The PDK used here is ASAP7 with modified .lib files: the timing, capacitance and power values were changed, while the .lef, .gds and wire RC files are unchanged. All results below are for the modified .lib, and differ from what the original PDK gives.

==> src/rtl/pipe_ctrl_pkg.sv <==
// Shared types for the pipeline hazard control slice: FSM state encoding and
// register-index type with the hard-wired zero register constant.
package pipe_ctrl_pkg;

    typedef enum logic [1:0] {
        RUN      = 2'd0,
        MEM_WAIT = 2'd1,
        TIMEOUT  = 2'd2
    } state_t;

    typedef logic [4:0] reg_idx_t;

    localparam reg_idx_t X0 = 5'd0;

endpackage

==> src/rtl/pipe_hazard_sequencer_if.sv <==
// Hazard inputs and pipeline-control outputs of the sequencer.
// Optional PIPE_PERF_CNT_EN adds the three 32-bit performance counters.
interface pipe_hazard_sequencer_if;
    import pipe_ctrl_pkg::*;

    reg_idx_t    IF_ID_rs1;
    reg_idx_t    IF_ID_rs2;
    reg_idx_t    ID_EX_rd;
    logic        ID_EX_memRead;
    logic        EX_branch_taken;
    logic        dmem_req;
    logic        dmem_ready;

    logic        pc_en;
    logic        if_id_en;
    logic        id_ex_en;
    logic        ex_mem_en;
    logic        mem_wb_en;
    logic        if_id_flush;
    logic        id_ex_bubble;
    logic        mem_timeout;
    logic [1:0]  state_dbg;

`ifdef PIPE_PERF_CNT_EN
    logic [31:0] stall_cycles;
    logic [31:0] flush_count;
    logic [31:0] freeze_cycles;

    modport master (
        output IF_ID_rs1, IF_ID_rs2, ID_EX_rd, ID_EX_memRead,
               EX_branch_taken, dmem_req, dmem_ready,
        input  pc_en, if_id_en, id_ex_en, ex_mem_en, mem_wb_en,
               if_id_flush, id_ex_bubble, mem_timeout, state_dbg,
               stall_cycles, flush_count, freeze_cycles
    );

    modport slave (
        input  IF_ID_rs1, IF_ID_rs2, ID_EX_rd, ID_EX_memRead,
               EX_branch_taken, dmem_req, dmem_ready,
        output pc_en, if_id_en, id_ex_en, ex_mem_en, mem_wb_en,
               if_id_flush, id_ex_bubble, mem_timeout, state_dbg,
               stall_cycles, flush_count, freeze_cycles
    );
`else
    modport master (
        output IF_ID_rs1, IF_ID_rs2, ID_EX_rd, ID_EX_memRead,
               EX_branch_taken, dmem_req, dmem_ready,
        input  pc_en, if_id_en, id_ex_en, ex_mem_en, mem_wb_en,
               if_id_flush, id_ex_bubble, mem_timeout, state_dbg
    );

    modport slave (
        input  IF_ID_rs1, IF_ID_rs2, ID_EX_rd, ID_EX_memRead,
               EX_branch_taken, dmem_req, dmem_ready,
        output pc_en, if_id_en, id_ex_en, ex_mem_en, mem_wb_en,
               if_id_flush, id_ex_bubble, mem_timeout, state_dbg
    );
`endif

endinterface

==> src/rtl/load_use_detect.sv <==
// Combinational load-use hazard compare: the load in EX writes a register
// that the instruction in ID reads. Writes to x0 never create a hazard.
module load_use_detect
    import pipe_ctrl_pkg::*;
(
    input  reg_idx_t i_rs1,
    input  reg_idx_t i_rs2,
    input  reg_idx_t i_ex_rd,
    input  logic     i_ex_mem_read,
    output logic     o_load_use
);

    assign o_load_use = i_ex_mem_read && (i_ex_rd != X0) &&
                        ((i_rs1 == i_ex_rd) || (i_rs2 == i_ex_rd));

endmodule

==> src/rtl/pipe_hazard_sequencer.sv <==
// Stall/flush sequencer: memory freeze > branch flush > load-use stall, with a
// memory-wait FSM and sticky timeout. PIPE_PERF_CNT_EN adds perf counters.
module pipe_hazard_sequencer
    import pipe_ctrl_pkg::*;
#(
    parameter int WAIT_W   = 8,
    parameter int MAX_WAIT = 255
) (
    input  logic                    clk,
    input  logic                    rst,
    pipe_hazard_sequencer_if.slave  hz_if
);

    state_t              r_state;
    logic [WAIT_W-1:0]   r_wait_cnt;

    logic                w_load_use;
    logic                w_freeze;
    logic                w_hold_all;
    logic                w_flush;
    logic                w_stall;
    logic                w_limit;
    logic [WAIT_W-1:0]   w_frozen_total;

    load_use_detect u_load_use_detect (
        .i_rs1         (hz_if.IF_ID_rs1),
        .i_rs2         (hz_if.IF_ID_rs2),
        .i_ex_rd       (hz_if.ID_EX_rd),
        .i_ex_mem_read (hz_if.ID_EX_memRead),
        .o_load_use    (w_load_use)
    );

    // w_frozen_total counts frozen cycles of this access including the current one.
    always_comb begin
        w_freeze = ((r_state == RUN) && hz_if.dmem_req && !hz_if.dmem_ready) ||
                   ((r_state == MEM_WAIT) && !hz_if.dmem_ready);
        if (r_state == RUN)
            w_frozen_total = WAIT_W'(1);
        else if (r_wait_cnt == {WAIT_W{1'b1}})
            w_frozen_total = r_wait_cnt;
        else
            w_frozen_total = r_wait_cnt + WAIT_W'(1);
        w_limit    = (w_frozen_total >= WAIT_W'(MAX_WAIT));
        w_hold_all = rst || (r_state == TIMEOUT) || w_freeze;
        w_flush    = !w_hold_all && hz_if.EX_branch_taken;
        w_stall    = !w_hold_all && !hz_if.EX_branch_taken && w_load_use;
    end

    always_ff @(posedge clk) begin
        if (rst) begin
            r_state    <= RUN;
            r_wait_cnt <= '0;
        end else begin
            case (r_state)
                RUN: begin
                    if (w_freeze) begin
                        r_state    <= w_limit ? TIMEOUT : MEM_WAIT;
                        r_wait_cnt <= w_frozen_total;
                    end
                end
                MEM_WAIT: begin
                    if (hz_if.dmem_ready) begin
                        r_state    <= RUN;
                        r_wait_cnt <= '0;
                    end else begin
                        r_state    <= w_limit ? TIMEOUT : MEM_WAIT;
                        r_wait_cnt <= w_frozen_total;
                    end
                end
                TIMEOUT: r_state <= TIMEOUT;
                default: begin
                    r_state    <= RUN;
                    r_wait_cnt <= '0;
                end
            endcase
        end
    end

    assign hz_if.pc_en        = !w_hold_all && !w_stall;
    assign hz_if.if_id_en     = !w_hold_all && !w_stall;
    assign hz_if.id_ex_en     = !w_hold_all;
    assign hz_if.ex_mem_en    = !w_hold_all;
    assign hz_if.mem_wb_en    = !w_hold_all;
    assign hz_if.if_id_flush  = w_flush;
    assign hz_if.id_ex_bubble = w_flush || w_stall;
    assign hz_if.mem_timeout  = !rst && (r_state == TIMEOUT);
    assign hz_if.state_dbg    = rst ? RUN : r_state;

`ifdef PIPE_PERF_CNT_EN
    logic [31:0] r_stall_cycles;
    logic [31:0] r_flush_count;
    logic [31:0] r_freeze_cycles;

    always_ff @(posedge clk) begin
        if (rst) begin
            r_stall_cycles  <= '0;
            r_flush_count   <= '0;
            r_freeze_cycles <= '0;
        end else begin
            if (w_stall)
                r_stall_cycles <= r_stall_cycles + 32'd1;
            if (w_flush)
                r_flush_count <= r_flush_count + 32'd1;
            if (w_hold_all)
                r_freeze_cycles <= r_freeze_cycles + 32'd1;
        end
    end

    assign hz_if.stall_cycles  = r_stall_cycles;
    assign hz_if.flush_count   = r_flush_count;
    assign hz_if.freeze_cycles = r_freeze_cycles;
`endif

endmodule

==> src/flat_wrapper.sv <==
// flat-port wrapper written by rule: the top's interface ports become plain ports
module pipe_hazard_sequencer_flat import pipe_ctrl_pkg::*;
#(
    parameter int WAIT_W   = 8,
    parameter int MAX_WAIT = 255
)
  (clk, rst, hz_if_IF_ID_rs1, hz_if_IF_ID_rs2, hz_if_ID_EX_rd, hz_if_ID_EX_memRead, hz_if_EX_branch_taken, hz_if_dmem_req, hz_if_dmem_ready, hz_if_pc_en, hz_if_if_id_en, hz_if_id_ex_en, hz_if_ex_mem_en, hz_if_mem_wb_en, hz_if_if_id_flush, hz_if_id_ex_bubble, hz_if_mem_timeout, hz_if_state_dbg);
  pipe_hazard_sequencer_if hz_if_i ();
  input  logic clk;
  input  logic rst;
  input wire logic [$bits(hz_if_i.IF_ID_rs1)-1:0] hz_if_IF_ID_rs1;
  input wire logic [$bits(hz_if_i.IF_ID_rs2)-1:0] hz_if_IF_ID_rs2;
  input wire logic [$bits(hz_if_i.ID_EX_rd)-1:0] hz_if_ID_EX_rd;
  input wire logic [$bits(hz_if_i.ID_EX_memRead)-1:0] hz_if_ID_EX_memRead;
  input wire logic [$bits(hz_if_i.EX_branch_taken)-1:0] hz_if_EX_branch_taken;
  input wire logic [$bits(hz_if_i.dmem_req)-1:0] hz_if_dmem_req;
  input wire logic [$bits(hz_if_i.dmem_ready)-1:0] hz_if_dmem_ready;
  output wire logic [$bits(hz_if_i.pc_en)-1:0] hz_if_pc_en;
  output wire logic [$bits(hz_if_i.if_id_en)-1:0] hz_if_if_id_en;
  output wire logic [$bits(hz_if_i.id_ex_en)-1:0] hz_if_id_ex_en;
  output wire logic [$bits(hz_if_i.ex_mem_en)-1:0] hz_if_ex_mem_en;
  output wire logic [$bits(hz_if_i.mem_wb_en)-1:0] hz_if_mem_wb_en;
  output wire logic [$bits(hz_if_i.if_id_flush)-1:0] hz_if_if_id_flush;
  output wire logic [$bits(hz_if_i.id_ex_bubble)-1:0] hz_if_id_ex_bubble;
  output wire logic [$bits(hz_if_i.mem_timeout)-1:0] hz_if_mem_timeout;
  output wire logic [$bits(hz_if_i.state_dbg)-1:0] hz_if_state_dbg;
  assign hz_if_i.IF_ID_rs1 = hz_if_IF_ID_rs1;
  assign hz_if_i.IF_ID_rs2 = hz_if_IF_ID_rs2;
  assign hz_if_i.ID_EX_rd = hz_if_ID_EX_rd;
  assign hz_if_i.ID_EX_memRead = hz_if_ID_EX_memRead;
  assign hz_if_i.EX_branch_taken = hz_if_EX_branch_taken;
  assign hz_if_i.dmem_req = hz_if_dmem_req;
  assign hz_if_i.dmem_ready = hz_if_dmem_ready;
  assign hz_if_pc_en = hz_if_i.pc_en;
  assign hz_if_if_id_en = hz_if_i.if_id_en;
  assign hz_if_id_ex_en = hz_if_i.id_ex_en;
  assign hz_if_ex_mem_en = hz_if_i.ex_mem_en;
  assign hz_if_mem_wb_en = hz_if_i.mem_wb_en;
  assign hz_if_if_id_flush = hz_if_i.if_id_flush;
  assign hz_if_id_ex_bubble = hz_if_i.id_ex_bubble;
  assign hz_if_mem_timeout = hz_if_i.mem_timeout;
  assign hz_if_state_dbg = hz_if_i.state_dbg;
  pipe_hazard_sequencer #(.WAIT_W(WAIT_W), .MAX_WAIT(MAX_WAIT)) u_core (.clk(clk), .rst(rst), .hz_if(hz_if_i));
endmodule
==> config.mk <==
export PLATFORM = asap7
export DESIGN_NAME = pipe_hazard_sequencer_flat
export DESIGN_NICKNAME = d
export VERILOG_FILES = /design/src/rtl/pipe_ctrl_pkg.sv /design/src/rtl/pipe_hazard_sequencer_if.sv /design/src/rtl/load_use_detect.sv /design/src/rtl/pipe_hazard_sequencer.sv /design/src/flat_wrapper.sv
export SDC_FILE = /design/constraint.sdc
export NUM_CORES = 1
export LEC_CHECK = 0
export ABC_AREA = 1
export BUFFER_PORTS_ARGS = -buffer_cell BUFx2_ASAP7_75t_R
export CORE_UTILIZATION = 50
export CORNER = TC
export DETAILED_ROUTE_END_ITERATION = 8
export GPL_ROUTABILITY_DRIVEN = 0
export HOLD_SLACK_MARGIN = 12.0
export PLACE_DENSITY = 0.88
export SLEW_MARGIN = 25
export SYNTH_ARGS = -nofsm -noshare
export SYNTH_HDL_FRONTEND = slang
export SYNTH_SLANG_ARGS = --single-unit
export TC_NLDM_LIB_FILES = /design/modified/asap7sc7p5t_AO_RVT_TT_nldm_211120.lib /design/modified/asap7sc7p5t_INVBUF_RVT_TT_nldm_220122.lib /design/modified/asap7sc7p5t_OA_RVT_TT_nldm_211120.lib /design/modified/asap7sc7p5t_SIMPLE_RVT_TT_nldm_211120.lib /design/modified/asap7sc7p5t_SEQ_RVT_TT_nldm_220123.lib
==> constraint.sdc <==
# times in ps, capacitances in fF
create_clock -name clk -period 470 [get_ports clk]
set_input_delay 117.5 -clock clk [delete_from_list [all_inputs] [get_ports clk]]
set_output_delay 117.5 -clock clk [all_outputs]
set_load 3 [all_outputs]
==> asap7_excerpts/config.mk <==
# From asap7/config.mk (excerpt)
# The design's config.mk overrides what is set with ?=.
export DONT_USE_CELLS          = *x1p*_ASAP7* *xp*_ASAP7*
export DONT_USE_CELLS          += SDF* ICG*
export IO_PLACER_H             ?= M4
export IO_PLACER_V             ?= M5
export PLACE_DENSITY ?= 0.60
export MIN_ROUTING_LAYER       ?= M2
export MIN_CLK_ROUTING_LAYER   ?= M4
export MAX_ROUTING_LAYER       ?= M7
==> asap7_excerpts/tech.lef <==
# From asap7/lef/asap7_tech_1x_201209.lef (excerpt)
LAYER M2
  TYPE ROUTING ;
  DIRECTION HORIZONTAL ;
  WIDTH 0.018 ;
  PITCH 0.045 0.036 ;
END M2
LAYER M3
  TYPE ROUTING ;
  DIRECTION VERTICAL ;
  PITCH 0.036 ;
  WIDTH 0.018 ;
END M3
LAYER M4
  TYPE ROUTING ;
  DIRECTION HORIZONTAL ;
  PITCH 0.048 ;
  WIDTH 0.024 ;
END M4
LAYER M5
  TYPE ROUTING ;
  DIRECTION VERTICAL ;
  PITCH 0.048 ;
  WIDTH 0.024 ;
END M5
LAYER M6
  TYPE ROUTING ;
  DIRECTION HORIZONTAL ;
  PITCH 0.064 ;
  WIDTH 0.032 ;
END M6
LAYER M7
  TYPE ROUTING ;
  DIRECTION VERTICAL ;
  PITCH 0.064 ;
  WIDTH 0.032 ;
  TYPE ROUTING ;
  DIRECTION VERTICAL ;
END M7
# From asap7/lef/asap7sc7p5t_28_R_1x_220121a.lef (excerpt)
SITE asap7sc7p5t
  CLASS CORE ;
  SIZE 0.054 BY 0.270 ;
END asap7sc7p5t
==> asap7_excerpts/setRC.tcl <==
# From asap7/setRC.tcl (excerpt)
# kohm/um and fF/um, for estimates until the routed wires are extracted.
set_layer_rc -layer M2 -resistance 4.62311E-02 -capacitance 1.84542E-01
set_layer_rc -layer M3 -resistance 3.63251E-02 -capacitance 1.53955E-01
set_layer_rc -layer M4 -resistance 2.03083E-02 -capacitance 1.89434E-01
set_layer_rc -layer M5 -resistance 1.93005E-02 -capacitance 1.71593E-01
set_layer_rc -layer M6 -resistance 1.18619E-02 -capacitance 1.76146E-01
set_layer_rc -layer M7 -resistance 1.25311E-02 -capacitance 1.47030E-01
set_wire_rc -signal -resistance 3.23151E-02 -capacitance 1.73323E-01
set_wire_rc -clock -resistance 5.13971E-02 -capacitance 1.44549E-01
==> asap7_excerpts/modified/cells.lib <==
/* modified .lib: these are not the original PDK's values */
/* Excerpt of the modified library that the flow read. It holds, for a selection of cell families,
   the type with the most total area after synthesis of run 1. Some cells of the worst setup path
   after synthesis of run 1 are included. Delay tables are given for some arcs of that path, cut to
   the rows and columns near its slews and loads. Further tables are examples, with their first few
   index points only. Units and nominal conditions, the same in each file, are given once. Other
   cells, attributes and tables are omitted. */
/* /design/modified/asap7sc7p5t_AO_RVT_TT_nldm_211120.lib (modified) */
library (asap7sc7p5t_AO_RVT_TT_nldm_211120) {
  delay_model : table_lookup;
  capacitive_load_unit (1,ff);
  leakage_power_unit : "1pW";
  time_unit : "1ps";
  voltage_unit : "1V";
  nom_voltage : 0.7;
  lu_table_template (delay_template_7x7_x1) {
    variable_1 : input_net_transition;
    variable_2 : total_output_net_capacitance;
  }
  cell (AO21x1_ASAP7_75t_R) {
    area : 0.08748;
    leakage_power () {
      value : 219.613;
    }
    pin (Y) {
      direction : output;
      function : "(A1 * A2) + (B)";
      timing () {
        related_pin : "A1";
        timing_sense : positive_unate;
        timing_type : combinational;
        cell_rise (delay_template_7x7_x1) {
          index_1 ("5, 10");
          index_2 ("0.72, 1.44, 2.88");
          values ( \
            "28.4402, 34.0222, 44.1654", \
            "30.3299, 35.9093, 46.0432" \
          );
        }
      }
    }
    pin (A1) {
      direction : input;
      capacitance : 0.561585;
      rise_capacitance : 0.561585;
      fall_capacitance : 0.552954;
    }
    pin (A2) {
      direction : input;
      capacitance : 0.57572;
      rise_capacitance : 0.57572;
      fall_capacitance : 0.575306;
    }
    pin (B) {
      direction : input;
      capacitance : 0.576444;
      rise_capacitance : 0.570155;
      fall_capacitance : 0.576444;
    }
  }
}
/* /design/modified/asap7sc7p5t_INVBUF_RVT_TT_nldm_220122.lib (modified) */
library (asap7sc7p5t_INVBUF_RVT_TT_nldm_211120) {
  lu_table_template (delay_template_7x7_x1) {
    variable_1 : input_net_transition;
    variable_2 : total_output_net_capacitance;
  }
  cell (BUFx2_ASAP7_75t_R) {
    area : 0.0729;
    leakage_power () {
      value : 184.175;
    }
    pin (Y) {
      direction : output;
      function : "A";
    }
    pin (A) {
      direction : input;
      capacitance : 0.534279;
      rise_capacitance : 0.534279;
      fall_capacitance : 0.53423;
    }
  }
  cell (BUFx3_ASAP7_75t_R) {
    area : 0.08748;
    pin (Y) {
      direction : output;
      function : "A";
      timing () {
        related_pin : "A";
        timing_sense : positive_unate;
        timing_type : combinational;
        cell_fall (delay_template_7x7_x1) {
          index_1 ("10, 20");
          index_2 ("5.76, 11.52");
          values ( \
            "22.3777, 28.5165", \
            "25.735, 31.718" \
          );
        }
      }
    }
    pin (A) {
      direction : input;
      capacitance : 0.62959;
      rise_capacitance : 0.62959;
      fall_capacitance : 0.629566;
    }
  }
  cell (INVx1_ASAP7_75t_R) {
    area : 0.04374;
    leakage_power () {
      value : 137.617;
    }
    pin (Y) {
      direction : output;
      function : "!A";
      timing () {
        related_pin : "A";
        timing_sense : negative_unate;
        timing_type : combinational;
        cell_fall (delay_template_7x7_x1) {
          index_1 ("5, 10, 20");
          index_2 ("0.72, 1.44, 2.88");
          values ( \
            "5.34461, 7.47264, 11.6395", \
            "6.86459, 9.04204, 13.2048", \
            "8.99443, 11.9031, 16.3775" \
          );
        }
      }
    }
    pin (A) {
      direction : input;
      capacitance : 0.694319;
      rise_capacitance : 0.694319;
      fall_capacitance : 0.694005;
    }
  }
}
/* /design/modified/asap7sc7p5t_OA_RVT_TT_nldm_211120.lib (modified) */
library (asap7sc7p5t_OA_RVT_TT_nldm_211120) {
  lu_table_template (delay_template_7x7_x1) {
    variable_1 : input_net_transition;
    variable_2 : total_output_net_capacitance;
  }
  cell (OA21x2_ASAP7_75t_R) {
    area : 0.10206;
    leakage_power () {
      value : 291.628;
    }
    pin (Y) {
      direction : output;
      function : "(A1 * B) + (A2 * B)";
      timing () {
        related_pin : "A1";
        timing_sense : positive_unate;
        timing_type : combinational;
        cell_rise (delay_template_7x7_x1) {
          index_1 ("5, 10, 20");
          index_2 ("1.44, 2.88");
          values ( \
            "23.9798, 28.1725", \
            "25.7088, 29.8987", \
            "29.4722, 33.5984" \
          );
        }
      }
    }
    pin (A1) {
      direction : input;
      capacitance : 0.832026;
      rise_capacitance : 0.820717;
      fall_capacitance : 0.832026;
    }
    pin (A2) {
      direction : input;
      capacitance : 0.877337;
      rise_capacitance : 0.875886;
      fall_capacitance : 0.877337;
    }
    pin (B) {
      direction : input;
      capacitance : 0.858981;
      rise_capacitance : 0.858981;
      fall_capacitance : 0.847667;
    }
  }
}
/* /design/modified/asap7sc7p5t_SIMPLE_RVT_TT_nldm_211120.lib (modified) */
library (asap7sc7p5t_SIMPLE_RVT_TT_nldm_211120) {
  lu_table_template (delay_template_7x7_x1) {
    variable_1 : input_net_transition;
    variable_2 : total_output_net_capacitance;
  }
  power_lut_template (power_template_7x7_x1) {
    variable_1 : input_transition_time;
    variable_2 : total_output_net_capacitance;
  }
  cell (AND2x2_ASAP7_75t_R) {
    area : 0.08748;
    leakage_power () {
      value : 226.177;
    }
    pin (Y) {
      direction : output;
      function : "(A * B)";
    }
    pin (A) {
      direction : input;
      capacitance : 0.488159;
      rise_capacitance : 0.488159;
      fall_capacitance : 0.474804;
    }
    pin (B) {
      direction : input;
      capacitance : 0.531585;
      rise_capacitance : 0.531285;
      fall_capacitance : 0.531585;
    }
  }
  cell (AND3x1_ASAP7_75t_R) {
    area : 0.08748;
    pin (Y) {
      direction : output;
      function : "(A * B * C)";
      timing () {
        related_pin : "B";
        timing_sense : positive_unate;
        timing_type : combinational;
        cell_fall (delay_template_7x7_x1) {
          index_1 ("5, 10, 20");
          index_2 ("0.72, 1.44");
          values ( \
            "23.2342, 27.4952", \
            "26.1762, 30.4549", \
            "31.6133, 35.9016" \
          );
        }
      }
    }
    pin (A) {
      direction : input;
      capacitance : 0.595653;
      rise_capacitance : 0.594993;
      fall_capacitance : 0.595653;
    }
    pin (B) {
      direction : input;
      capacitance : 0.558545;
      rise_capacitance : 0.558545;
      fall_capacitance : 0.546512;
    }
    pin (C) {
      direction : input;
      capacitance : 0.557813;
      rise_capacitance : 0.557813;
      fall_capacitance : 0.54467;
    }
  }
  cell (NOR2x1_ASAP7_75t_R) {
    area : 0.08748;
    leakage_power () {
      value : 186.283;
    }
    pin (Y) {
      direction : output;
      function : "(!A * !B)";
      timing () {
        related_pin : "B";
        timing_sense : negative_unate;
        timing_type : combinational;
        cell_fall (delay_template_7x7_x1) {
          index_1 ("20, 40, 80");
          index_2 ("2.88, 5.76");
          values ( \
            "18.675, 27.5411", \
            "24.632, 34.2102", \
            "32.9981, 45.7804" \
          );
        }
      }
      internal_power () {
        related_pin : "B";
        rise_power (power_template_7x7_x1) {
          index_1 ("5, 10");
          index_2 ("0.72, 1.44, 2.88");
          values ( \
            "0.159657, 0.162786, 0.165034", \
            "0.154595, 0.15941, 0.160745" \
          );
        }
      }
    }
    pin (A) {
      direction : input;
      capacitance : 1.23167;
      rise_capacitance : 1.1854;
      fall_capacitance : 1.23167;
    }
    pin (B) {
      direction : input;
      capacitance : 1.25113;
      rise_capacitance : 1.25113;
      fall_capacitance : 1.24809;
    }
  }
  cell (OR2x6_ASAP7_75t_R) {
    area : 0.17496;
    leakage_power () {
      value : 1024.29;
    }
    pin (Y) {
      direction : output;
      function : "(A) + (B)";
    }
    pin (A) {
      direction : input;
      capacitance : 1.31162;
      rise_capacitance : 1.31162;
      fall_capacitance : 1.31082;
    }
    pin (B) {
      direction : input;
      capacitance : 1.29377;
      rise_capacitance : 1.26522;
      fall_capacitance : 1.29377;
    }
  }
  cell (OR4x1_ASAP7_75t_R) {
    area : 0.10206;
    pin (Y) {
      direction : output;
      function : "(A) + (B) + (C) + (D)";
      timing () {
        related_pin : "A";
        timing_sense : positive_unate;
        timing_type : combinational;
        cell_fall (delay_template_7x7_x1) {
          index_1 ("10, 20");
          index_2 ("2.88, 5.76");
          values ( \
            "40.199, 50.4605", \
            "42.3501, 52.6228" \
          );
        }
      }
    }
    pin (A) {
      direction : input;
      capacitance : 0.769066;
      rise_capacitance : 0.769066;
      fall_capacitance : 0.764322;
    }
    pin (B) {
      direction : input;
      capacitance : 0.711893;
      rise_capacitance : 0.697985;
      fall_capacitance : 0.711893;
    }
    pin (C) {
      direction : input;
      capacitance : 0.706632;
      rise_capacitance : 0.692767;
      fall_capacitance : 0.706632;
    }
    pin (D) {
      direction : input;
      capacitance : 0.731729;
      rise_capacitance : 0.715682;
      fall_capacitance : 0.731729;
    }
  }
  cell (XOR2x2_ASAP7_75t_R) {
    area : 0.16038;
    leakage_power () {
      value : 531.235;
    }
    pin (Y) {
      direction : output;
      function : "(A * !B) + (!A * B)";
      timing () {
        related_pin : "A";
        timing_sense : positive_unate;
        timing_type : combinational;
        when : "!B";
        cell_rise (delay_template_7x7_x1) {
          index_1 ("5, 10, 20");
          index_2 ("1.44, 2.88");
          values ( \
            "26.8769, 31.4351", \
            "28.2844, 32.8394", \
            "30.8941, 35.428" \
          );
        }
      }
      internal_power () {
        related_pin : "B";
        when : "!A";
        rise_power (power_template_7x7_x1) {
          index_1 ("5, 10, 20");
          index_2 ("1.44, 2.88");
          values ( \
            "0.1327, 0.13685", \
            "0.130822, 0.135201", \
            "0.128954, 0.132853" \
          );
        }
      }
    }
    pin (A) {
      direction : input;
      capacitance : 1.23392;
      rise_capacitance : 1.12446;
      fall_capacitance : 1.23392;
    }
    pin (B) {
      direction : input;
      capacitance : 1.30252;
      rise_capacitance : 1.30252;
      fall_capacitance : 1.29221;
    }
  }
}
/* /design/modified/asap7sc7p5t_SEQ_RVT_TT_nldm_220123.lib (modified) */
library (asap7sc7p5t_SEQ_RVT_TT_nldm_220123) {
  lu_table_template (delay_template_7x7) {
    variable_1 : input_net_transition;
    variable_2 : total_output_net_capacitance;
  }
  power_lut_template (passive_power_template_7x1) {
    variable_1 : input_transition_time;
  }
  cell (DFFHQNx1_ASAP7_75t_R) {
    area : 0.2916;
    leakage_power () {
      value : 390.553;
    }
    pin (QN) {
      direction : output;
      function : "IQN";
      timing () {
        related_pin : "CLK";
        timing_sense : non_unate;
        timing_type : rising_edge;
        cell_rise (delay_template_7x7) {
          index_1 ("5, 10");
          index_2 ("0.72, 1.44, 2.88");
          values ( \
            "53.4496, 59.0047, 68.0522", \
            "55.4169, 60.9783, 70.0277" \
          );
        }
      }
    }
    pin (CLK) {
      direction : input;
      capacitance : 0.626652;
      rise_capacitance : 0.626296;
      fall_capacitance : 0.626652;
      internal_power () {
        when : "(!D * !QN)";
        fall_power (passive_power_template_7x1) {
          index_1 ("5, 10, 20");
          values ( \
            "0.608267, 0.604629, 0.598376" \
          );
        }
      }
    }
    pin (D) {
      direction : input;
      capacitance : 0.737645;
      rise_capacitance : 0.737645;
      fall_capacitance : 0.733532;
    }
    ff (IQN,IQNN) {
      clocked_on : "CLK";
      next_state : "!D";
    }
  }
}
# results with the modified .lib
After elaboration in Yosys (flattened, before gate mapping)
Cells that the tools add are included.

word-level totals
  input bits = 21
  bits in registers = 10
  output and inout bits = 10
  word-level logic and storage cells = 44

cells by class
  add/subtract/negate cells = 1
  reductions and logical operators = 23
  bitwise operators = 1
  eq/ne operators = 6
  $lt $le $gt $ge = 1
  muxes and demuxes = 10

operator list
  operator             count
  $mux 8               4
  $pmux 8 s3           1
  $eq 5x5->1           2
  $logic_and 1x1->1    10
  $add 8x1->8 const B  1
  $eq 8x8->1 const B   1
  $ge 8x8->1 const B   1
  $mux 2               4
  $pmux 2 s3           1
  $logic_not 1->1      5
  $logic_or 1x1->1     5
  $reduce_bool 5->1    1
  $eq 2x1->1 const B   1
  $eq 2x2->1 const B   1
  $logic_not 2->1      1
  $ne 2x1->1 const B   1
  $reduce_and 2->1     1
  $not 1->1            1

Logic depth before layout (Yosys ltp)
Gate-level depths: netlist of run 1.

  depth after elaboration = 10
  mapped depth = 10
  mapped depth without buffers = 10

Cells and area by module
From an unflattened synthesis of run 1, not the netlist that was laid out.

second synthesis, totals
  cells, all modules = 118
  area, all modules = 14.595 µm²

modules (own cells, without submodules)
  module                 times used  cells each  seq. area each (µm²)  area each (µm²)
  pipe_hazard_sequencer  1           98          2.916                 11.970
  load_use_detect        1           20          0.000                 2.624

Least setup slack after synthesis of run 1
Ideal clock, no wire load.

  kind = input to output
  start = input hz_if_dmem_ready
  end = output hz_if_pc_en
  setup slack = 34.1 ps
  arrival = 318.4 ps
  buffers on the path = 2
  required time = 352.5 ps
  cell stages on the path = 8
  cell sequence = INVx1 AND3x1 BUFx3 OR4x1 OR3x1 NOR3x1 NOR2x1 BUFx2

on the way
  word-level cells in the longest chain between the ends = 9
  elaborated cells between the ends (all ways) = 10
  classes of those cells = 10 x reduce/logical

RTL lines
  item                                         RTL line                                                  text
  from (decl)                                  flat_wrapper.sv:17                                        input wire logic [$bits(hz_if_i.dmem_ready)-1:0] hz_if_dmem_ready;
  $logic_not 1->1 (*)                          pipe_hazard_sequencer.sv:35, pipe_hazard_sequencer.sv:36
  $logic_and 1x1->1, on equally long branches  pipe_hazard_sequencer.sv:35, pipe_hazard_sequencer.sv:36
  $logic_or 1x1->1 (*)                         pipe_hazard_sequencer.sv:35                               w_freeze = ((r_state == RUN) && hz_if.dmem_req && !hz_if.dmem_ready) ||
  $logic_or 1x1->1 (*)                         pipe_hazard_sequencer.sv:44                               w_hold_all = rst || (r_state == TIMEOUT) || w_freeze;
  $logic_not 1->1 (*)                          -
  $logic_and 1x1->1 (2 in series)              pipe_hazard_sequencer.sv:46                               w_stall = !w_hold_all && !hz_if.EX_branch_taken && w_load_use;
  $logic_not 1->1                              -
  $logic_and 1x1->1 (*)                        -
  to (decl)                                    flat_wrapper.sv:18                                        output wire logic [$bits(hz_if_i.pc_en)-1:0] hz_if_pc_en;

Every way passes the cells marked *; elsewhere a longest branch is shown, timed or not.

Worst setup path after layout of run 1
  start = register u_core.r_state[0]
  end = output hz_if_id_ex_bubble

on the way
  word-level cells in the longest chain between the ends = 9
  elaborated cells between the ends (all ways) = 14
  classes of those cells = 2 x eq/ne; 12 x reduce/logical

RTL lines
  item                             RTL line                                                  text
  from (decl)                      pipe_hazard_sequencer.sv:14                               state_t r_state;
  from (signal assigned)           pipe_hazard_sequencer.sv:57                               r_state <= w_limit ? TIMEOUT : MEM_WAIT;
  from (signal assigned)           pipe_hazard_sequencer.sv:66                               r_state <= w_limit ? TIMEOUT : MEM_WAIT;
  $logic_not 2->1                  pipe_hazard_sequencer.sv:35
  $logic_and 1x1->1 (2 in series)  pipe_hazard_sequencer.sv:35
  $logic_or 1x1->1                 pipe_hazard_sequencer.sv:35
  $logic_or 1x1->1 (*)             pipe_hazard_sequencer.sv:44
  $logic_not 1->1 (*)              pipe_hazard_sequencer.sv:45, pipe_hazard_sequencer.sv:46
  $logic_and 1x1->1 (2 in series)  pipe_hazard_sequencer.sv:46
  $logic_or 1x1->1 (*)             pipe_hazard_sequencer.sv:85                               assign hz_if.id_ex_bubble = w_flush || w_stall;
  to (decl)                        flat_wrapper.sv:24                                        output wire logic [$bits(hz_if_i.id_ex_bubble)-1:0] hz_if_id_ex_bubble;

Marked as above.

Cells and area after synthesis of run 1, for the excerpt's cell types
cells by type
  library cell      count  area (µm²)
  DFFHQNx1          10     2.916
  NOR2x1            23     2.012
  XOR2x2            8      1.283
  OA21x2            7      0.714
  INVx1             14     0.612
  OR2x6             3      0.525
  AND2x2            4      0.350
  OR4x1             3      0.306
  BUFx2             4      0.292
  AO21x1            3      0.262
  AND3x1            2      0.175
  BUFx3             1      0.087
  other types (21)  37     4.913
  total             119    14.449

Worst setup path after synthesis of run 1, arc by arc
Ideal clock, no wire load.

start of the path
  kind = input to output
  arrival at the input port = 117.5 ps

arcs
  library cell  arc   edges       input slew (ps)  output load (fF)  arc delay (ps)
  INVx1         A->Y  rise->fall  0.0              1.14              5.0
  AND3x1        B->Y  fall->fall  7.7              0.63              24.3
  BUFx3         A->Y  fall->fall  14.3             7.40              25.6
  OR4x1         A->Y  fall->fall  19.4             3.33              43.8
  OR3x1         A->Y  fall->fall  29.6             1.52              33.7
  NOR3x1        C->Y  fall->rise  16.4             1.92              18.7
  NOR2x1        B->Y  rise->fall  23.6             3.53              21.8
  BUFx2         A->Y  fall->fall  30.4             3.00              28.0

end of the path
  arrival = 318.4 ps
  required time = 352.5 ps
  setup slack = 34.1 ps

# results with the modified .lib
==> results of run 1 <==
==> sequential cells by signal, indices dropped and copies added (netlist names) <==
| name | count |
|---|---|
| u_core.r_state | 2 |
| u_core.r_wait_cnt | 8 |
==> where the power goes <==
part           leakage [nW]  switching [mW]  internal (mW)
Sequential             3.74        0.000728         0.0271
Clock                 0.691          0.0108         0.0153
Combinational          26.4          0.0109        0.00840
==> worst register-to-register path: cells and delay by family (launching register included) <==
kind,cells,stage delay [ps]
AND/OR/NAND/NOR,5,115
AO/OA/AOI/OAI,1,38
XOR/XNOR,1,31
buffers and inverters,2,33
flip-flops,1,87
==> layout by cell type (no fill, tap or decap), types with 2 or more instances in the layout <==
cell	instances
INVx1	14
AO21x1	3
OR2x6	3
AND3x1	2
BUFx3	3
OAI21x1	4
XOR2x2	8
BUFx2	33
DFFHQNx1	10
OR4x1	3
XOR2x1	2
OA21x2	7
INVx2	3
INVx3	2
NOR2x2	3
NOR2x1	23
AND2x2	4
OA22x2	4
OR3x1	2
NOR3x1	4
==> logic make-up after synthesis <==
family / after synthesis / share of synthesized area [%]
DFF: 10 / 20.18
buffers and inverters: 25 / 10.09
xor gates and xnor gates: 11 / 12.41
AOI/OAI and AO/OA: 23 / 19.37
and+or+nand+nor: 50 / 37.94
==> worst paths after layout <==
path / cells after the start / end / slack (ps) / from
setup / recovery: 7 / hz_if_id_ex_bubble / 34 / u_core.r_state[0]
hold / removal: 2 / u_core.r_wait_cnt[3] / 90 / u_core.r_wait_cnt[3]
setup reg to reg: 9 / u_core.r_wait_cnt[3] / 155 / u_core.r_wait_cnt[0]
hold reg to reg: 2 / u_core.r_wait_cnt[3] / 90 / u_core.r_wait_cnt[3]
==> per-stage QoR <==
stage / setup slack [ps] / area [µm²] / utilization (%) / power [mW] / cells
6_report: 34.03 / 17.90 / 65.28 / 0.07318 / 188
5_1_grt: 25.87 / 17.90 / 65.28 / 0.07486 / 188
3_3_place_gp: 41.94 / 17.48 / 63.74 / 0.04779 / 184
3_5_place_dp: 37.95 / 17.48 / 63.74 / 0.04809 / 184
4_1_cts: 35.20 / 17.90 / 65.28 / 0.07351 / 188
2_1_floorplan: 34.07 / 14.45 / - / 0.04183 / 119
==> cell type report <==
type / instances / area, µm²
Tap cell: 38 / 1.108
Sequential cell: 10 / 2.916
Clock buffer: 4 / 0.4228
Inverter: 19 / 0.9331
Timing Repair Buffer: 33 / 2.449
Multi-Input combinational cell: 84 / 10.07
Fill cell: 152 / 9.521
==> layer usage <==
layer | GRT usage [%] | wire length [µm]
M2 | 11.41 | 85
M4 | 1.437 | 13
M3 | 14.17 | 139
M6 | 0 | 0
M5 | 3.997 | 21
M7 | 0 | 0
==> results.md, run 1 <==
* Clock Sinks at 10
* Remaining global-route overflow at 0
* Cell Rows at 19
* Slowest-stage cell, CP: DFFHQNx1
* Final HPWL DP at 214.8 µm
* Initial Util at 52.69%
* Max-slew violations at 0
* CP top delay family: simple AND/OR/NAND/NOR gates
* Crit start category: flip-flop
* Pleak at 30.84 nW
* Post-synthesis sequential area ratio at 20.18%
* WL/cell at 1.388 µm
* Main flop type after synthesis: DFFHQNx1
* Root buffer cell: BUFx2
* Die Width at 7.375 µm
* Power per cell area at 4087 nW/µm²
* Clock Skew at 3.121 ps
* Critical path arrival at 318 ps
* Skew-Pair Late Insertion Delay at 38 ps
* CORE AREA at 27.43 µm²
* Synth top area cells: DFFHQNx1, NOR2x1, XOR2x2
* Share of cells above drive strength 1 at 52.67%
* Clk pin slew, worst setup/hold paths at 23 ps
* Maximum clock rate at 2294 MHz
* Synth cell count leaders: NOR2x1, INVx1, DFFHQNx1
* Fin crit share at 92.76%
* First-pass GRT wire length at 436 µm
* Total negative slack at 0 ps
* Synth cell types at 33
* Die area at 54.39 µm²
* Largest net degree at the start of global routing at 9
* Residual DRC at 0
* Max Root-Sink Buffers at 2
* Hold Slack at 90.20 ps
* Worst hold path class: flip-flop to flip-flop
* Drt first pass iters at 2
* # diodes at 0
* Vias per std cell at 5.691
* Critical Path RT at 353 ps
* DR iter-0 viols at 5
* Yosys top cell area share at 20.18%
* Setup Buffers After CTS at 0
* Synth Instances at 119
* H-tree levels at 1
* Final Hold Fails at 0
* FFs w/ async S/R, synth at 0%
* Number of buffers and inverters on the critical path at 2
* Die height at 7.375 µm
* Post-Route WL at 261 µm
* # IOs at 31
* RSZ-0062 raised after global routing: false
* Most frequent cell after synthesis: NOR2x1
* Max Fanout on Critical Path at 5
* TritonCTS clock tree: done
* Maximum vdd drop at 0.001493 V
* I/O Buffers at 30
* Hold-fix buffers at CTS at 0
* Outcome: finished, final reports clean
* Max Cap Viol at 0
* Synthesized area at 14.45 µm²
* Critical path's largest stage delay at 77 ps
* Fin nets at 172
* Setup CP Type: flip-flop to output port
* Period minus WS final at 436.0 ps
* Worst-Margin Slew at 75.39 ps
* Yosys warns at 1
* Cell accounting for the most synthesized area: DFFHQNx1
* Post-Syn Nets at 140
* #FFs+latches synth at 10
* Total Routing Usage GR at 6.393%
* Vias in the first global route at 1116
* Num CTS Buffers at 3
* Setup Viol. Count Final at 0
* Area grow syn2layout at 23.91%
* Worst-path cell chain: INVx2 -> AND3x1 -> OR4x1 -> OR3x1 -> NOR3x1 -> OR2x2 -> BUFx2
* Crit path capture type: output port
* Slew margin rel. at 76.44%
* CTS resizes at 0
* Antenna viol nets, final at 0
* Synthesized area per cell at 0.1214 µm²
* Vias at 1070
(Power assumes the default switching activity.)
==> run 2: changes to the inputs <==
ABC_AREA = unset   (was 1)
PLACE_DENSITY = 0.89   (was 0.88)
# results with the modified .lib
==> run 2 against run 1 <==
Compared with the run above:
- synthesized cell count is 11% lower
- global-route usage hardly changed
- die area is 5.7% lower
- sequential power hardly changed
- largest cell class unchanged
- critical endpoint is now hz_if_pc_en
==> results.md, run 2 <==
* Synth cell types at 29 (-12%)
* Critical path arrival at 317 ps (about the same)
* Pleak at 24.25 nW (-21%)
* Final cell count without fillers at 165 (-12%)
* Power per cell area at 3795 nW/µm² (-7.1%)
* Most common cell after layout, fill and taps aside: BUFx2
* First-pass GRT wire length at 425 µm (-2.5%)
* Die Width at 7.162 µm (-2.9%)
* Worst-Margin Slew at 98.62 ps (+23.23 ps)
* Regs by FF count: u_core.r_wait_cnt (8), u_core.r_state (2)
* Post-placement cell count at 162 (-12%)
* Fin crit share at 92.54% (-0.22 points)
* Post-Route WL at 243 µm (-6.9%)
* Initial Util at 53.45% (+0.76 points)
* Fin nets at 152 (-12%)
* Setup Buffers After CTS at 0 (unchanged)
* Synthesized area per cell at 0.1257 µm² (+3.5%)
* Die height at 7.162 µm (-2.9%)
* Critical Path RT at 353 ps (about the same)
* Post-Syn Nets at 127 (-9.3%)
* RSZ-0062 raised after global routing: false
* DR iter-0 viols at 19 (+14)
* I/O Buffers at 30 (unchanged)
* H-tree levels at 1 (unchanged)
* # IOs at 31 (unchanged)
* Synth cell count leaders: DFFHQNx1, XOR2x2, INVx1, OA21x2
* Root buffer cell: BUFx2
* Drt first pass iters at 3 (+1)
* Num CTS Buffers at 3 (unchanged)
* Residual DRC at 0 (unchanged)
* Hold-fix buffers at CTS at 0 (unchanged)
* Vias in the first global route at 1054 (-5.6%)
* CORE AREA at 24.93 µm² (-9.1%)
* WL/cell at 1.473 µm (+6.1%)
* Setup CP Type: input port to output port
* Max Cap Viol at 0 (unchanged)
* Synth top area cells: DFFHQNx1, XOR2x2, OA21x2
* Hold Slack at 99.63 ps (+9.427 ps)
* Die area at 51.29 µm² (-5.7%)
* Yosys top cell area share at 21.88% (+1.7 points)
* Biggest register: u_core.r_wait_cnt
* Outcome: finished, final reports clean
* Total negative slack at 0 ps (unchanged)
* Area grow syn2layout at 18.71%
* Post-synthesis sequential area ratio at 21.88% (+1.7 points)
* FFs w/ async S/R, synth at 0% (unchanged)
* Total Routing Usage GR at 6.358% (-0.035 points)
* Antenna viol nets, final at 0 (unchanged)
* Cell accounting for the most synthesized area: DFFHQNx1
* Main flop type after synthesis: DFFHQNx1
* Cell Rows at 18 (-1)
* Yosys warns at 1 (unchanged)
* Maximum vdd drop at 0.002254 V (+51%)
* Clk pin slew, worst setup/hold paths at 19 ps (-4 ps)
* Largest net degree at the start of global routing at 12 (+3)
* Remaining global-route overflow at 0 (unchanged)
* Share of cells above drive strength 1 at 54.26% (+1.6 points)
* Final Hold Fails at 0 (unchanged)
* FILL cells at 151 (-0.66%)
* Vias at 1018 (-4.9%)
* Max Root-Sink Buffers at 2 (unchanged)
* Max reg flops at 8 (unchanged)
* Clock Skew at 2.539 ps (-0.5817 ps)
* CTS resizes at 0 (unchanged)
* Crit path capture type: output port
* TritonCTS clock tree: done
* Final HPWL DP at 202.9 µm (-5.5%)
* Max Fanout on Critical Path at 3 (-2)
* Clock Sinks at 10 (unchanged)
* Most frequent cells in the layout: BUFx2, XOR2x2, DFFHQNx1
* Synthesized area at 13.33 µm² (-7.8%)
* Setup Viol. Count Final at 0 (unchanged)
* Maximum clock rate at 2299 MHz (+0.24%)
* #FFs+latches synth at 10 (unchanged)
* Max-slew violations at 0 (unchanged)
* Worst hold path class: flip-flop to flip-flop
* Skew-Pair Late Insertion Delay at 37 ps (about the same)
* Period minus WS final at 434.9 ps (-1.030 ps)
* Crit start category: input port
* Synth Instances at 106 (-11%)
* Slew margin rel. at 69.18% (-7.3 points)
* # diodes at 0 (unchanged)
* Vias per std cell at 6.170 (+8.4%)
## run 2: final timing paths
check / from / endpoint / slack [ps] / cells after the start
setup / recovery: hz_if_ID_EX_rd[1] / hz_if_pc_en / 35 / 6
hold / removal: u_core.r_wait_cnt[2] / u_core.r_wait_cnt[2] / 100 / 1
setup reg to reg: u_core.r_wait_cnt[0] / u_core.r_state[0] / 144 / 4
hold reg to reg: u_core.r_wait_cnt[2] / u_core.r_wait_cnt[2] / 100 / 1
## run 2: cell families (layout without fill, tap and decap cells)
group	count (synthesis)	in the layout	share of synthesized area (%)
simple gates	32	32	23.85
buf+inv	20	43	10.83
flops	10	10	21.88
xor+xnor	11	11	13.24
compound gates	33	33	30.20
## run 2: area by class of cell
class                           count  area (µm²)  area share (%)
Timing Repair Buffer               31       2.274           14.38
Multi-Input combinational cell     76       8.967           56.68
Tap cell                           36       1.050           6.636
Inverter                            9      0.3937           2.488
Clock buffer                        3      0.2187           1.382
Sequential cell                    10       2.916           18.43
## run 2: metrics by stage
step / utilization, % / total power [mW] / setup WS [ps] / cell area, µm²
after floorplan: - / 0.03954 / 53.00 / 13.33
after global placement: 62.57 / 0.04465 / 37.23 / 15.60
after detailed placement: 62.57 / 0.04494 / 35.53 / 15.60
after CTS: 63.45 / 0.06049 / 35.32 / 15.82
after global routing: 63.45 / 0.06211 / 28.34 / 15.82
final: 63.45 / 0.06004 / 35.06 / 15.82
## run 2: routing by layer
| metal | GRT usage (%) | routed length [µm] | vias up |
|---|---|---|---|
| M5 | 5.072 | 24 | 0 |
| M3 | 12.26 | 119 | 59 |
| M4 | 1.572 | 19 | 28 |
| M2 | 12.43 | 80 | 512 |
| M1 | - | - | 419 |
| M7 | 0 | 0 | - |
| M6 | 0 | 0 | 0 |
## run 2: report_power, final
group | switching, mW | leakage [nW] | internal (mW)
sequential | 0.00102 | 3.74 | 0.0270
clock | 0.00963 | 0.276 | 0.00655
combinational | 0.00826 | 20.2 | 0.00755
total | 0.0189 | 24.3 | 0.0411
## run 2: worst max-delay path, cell delays in order
cell,delay (ps)
BUFx2,19
XOR2x2,33
OR5x1,43
AO21x1,46
OA21x2,35
BUFx2,23
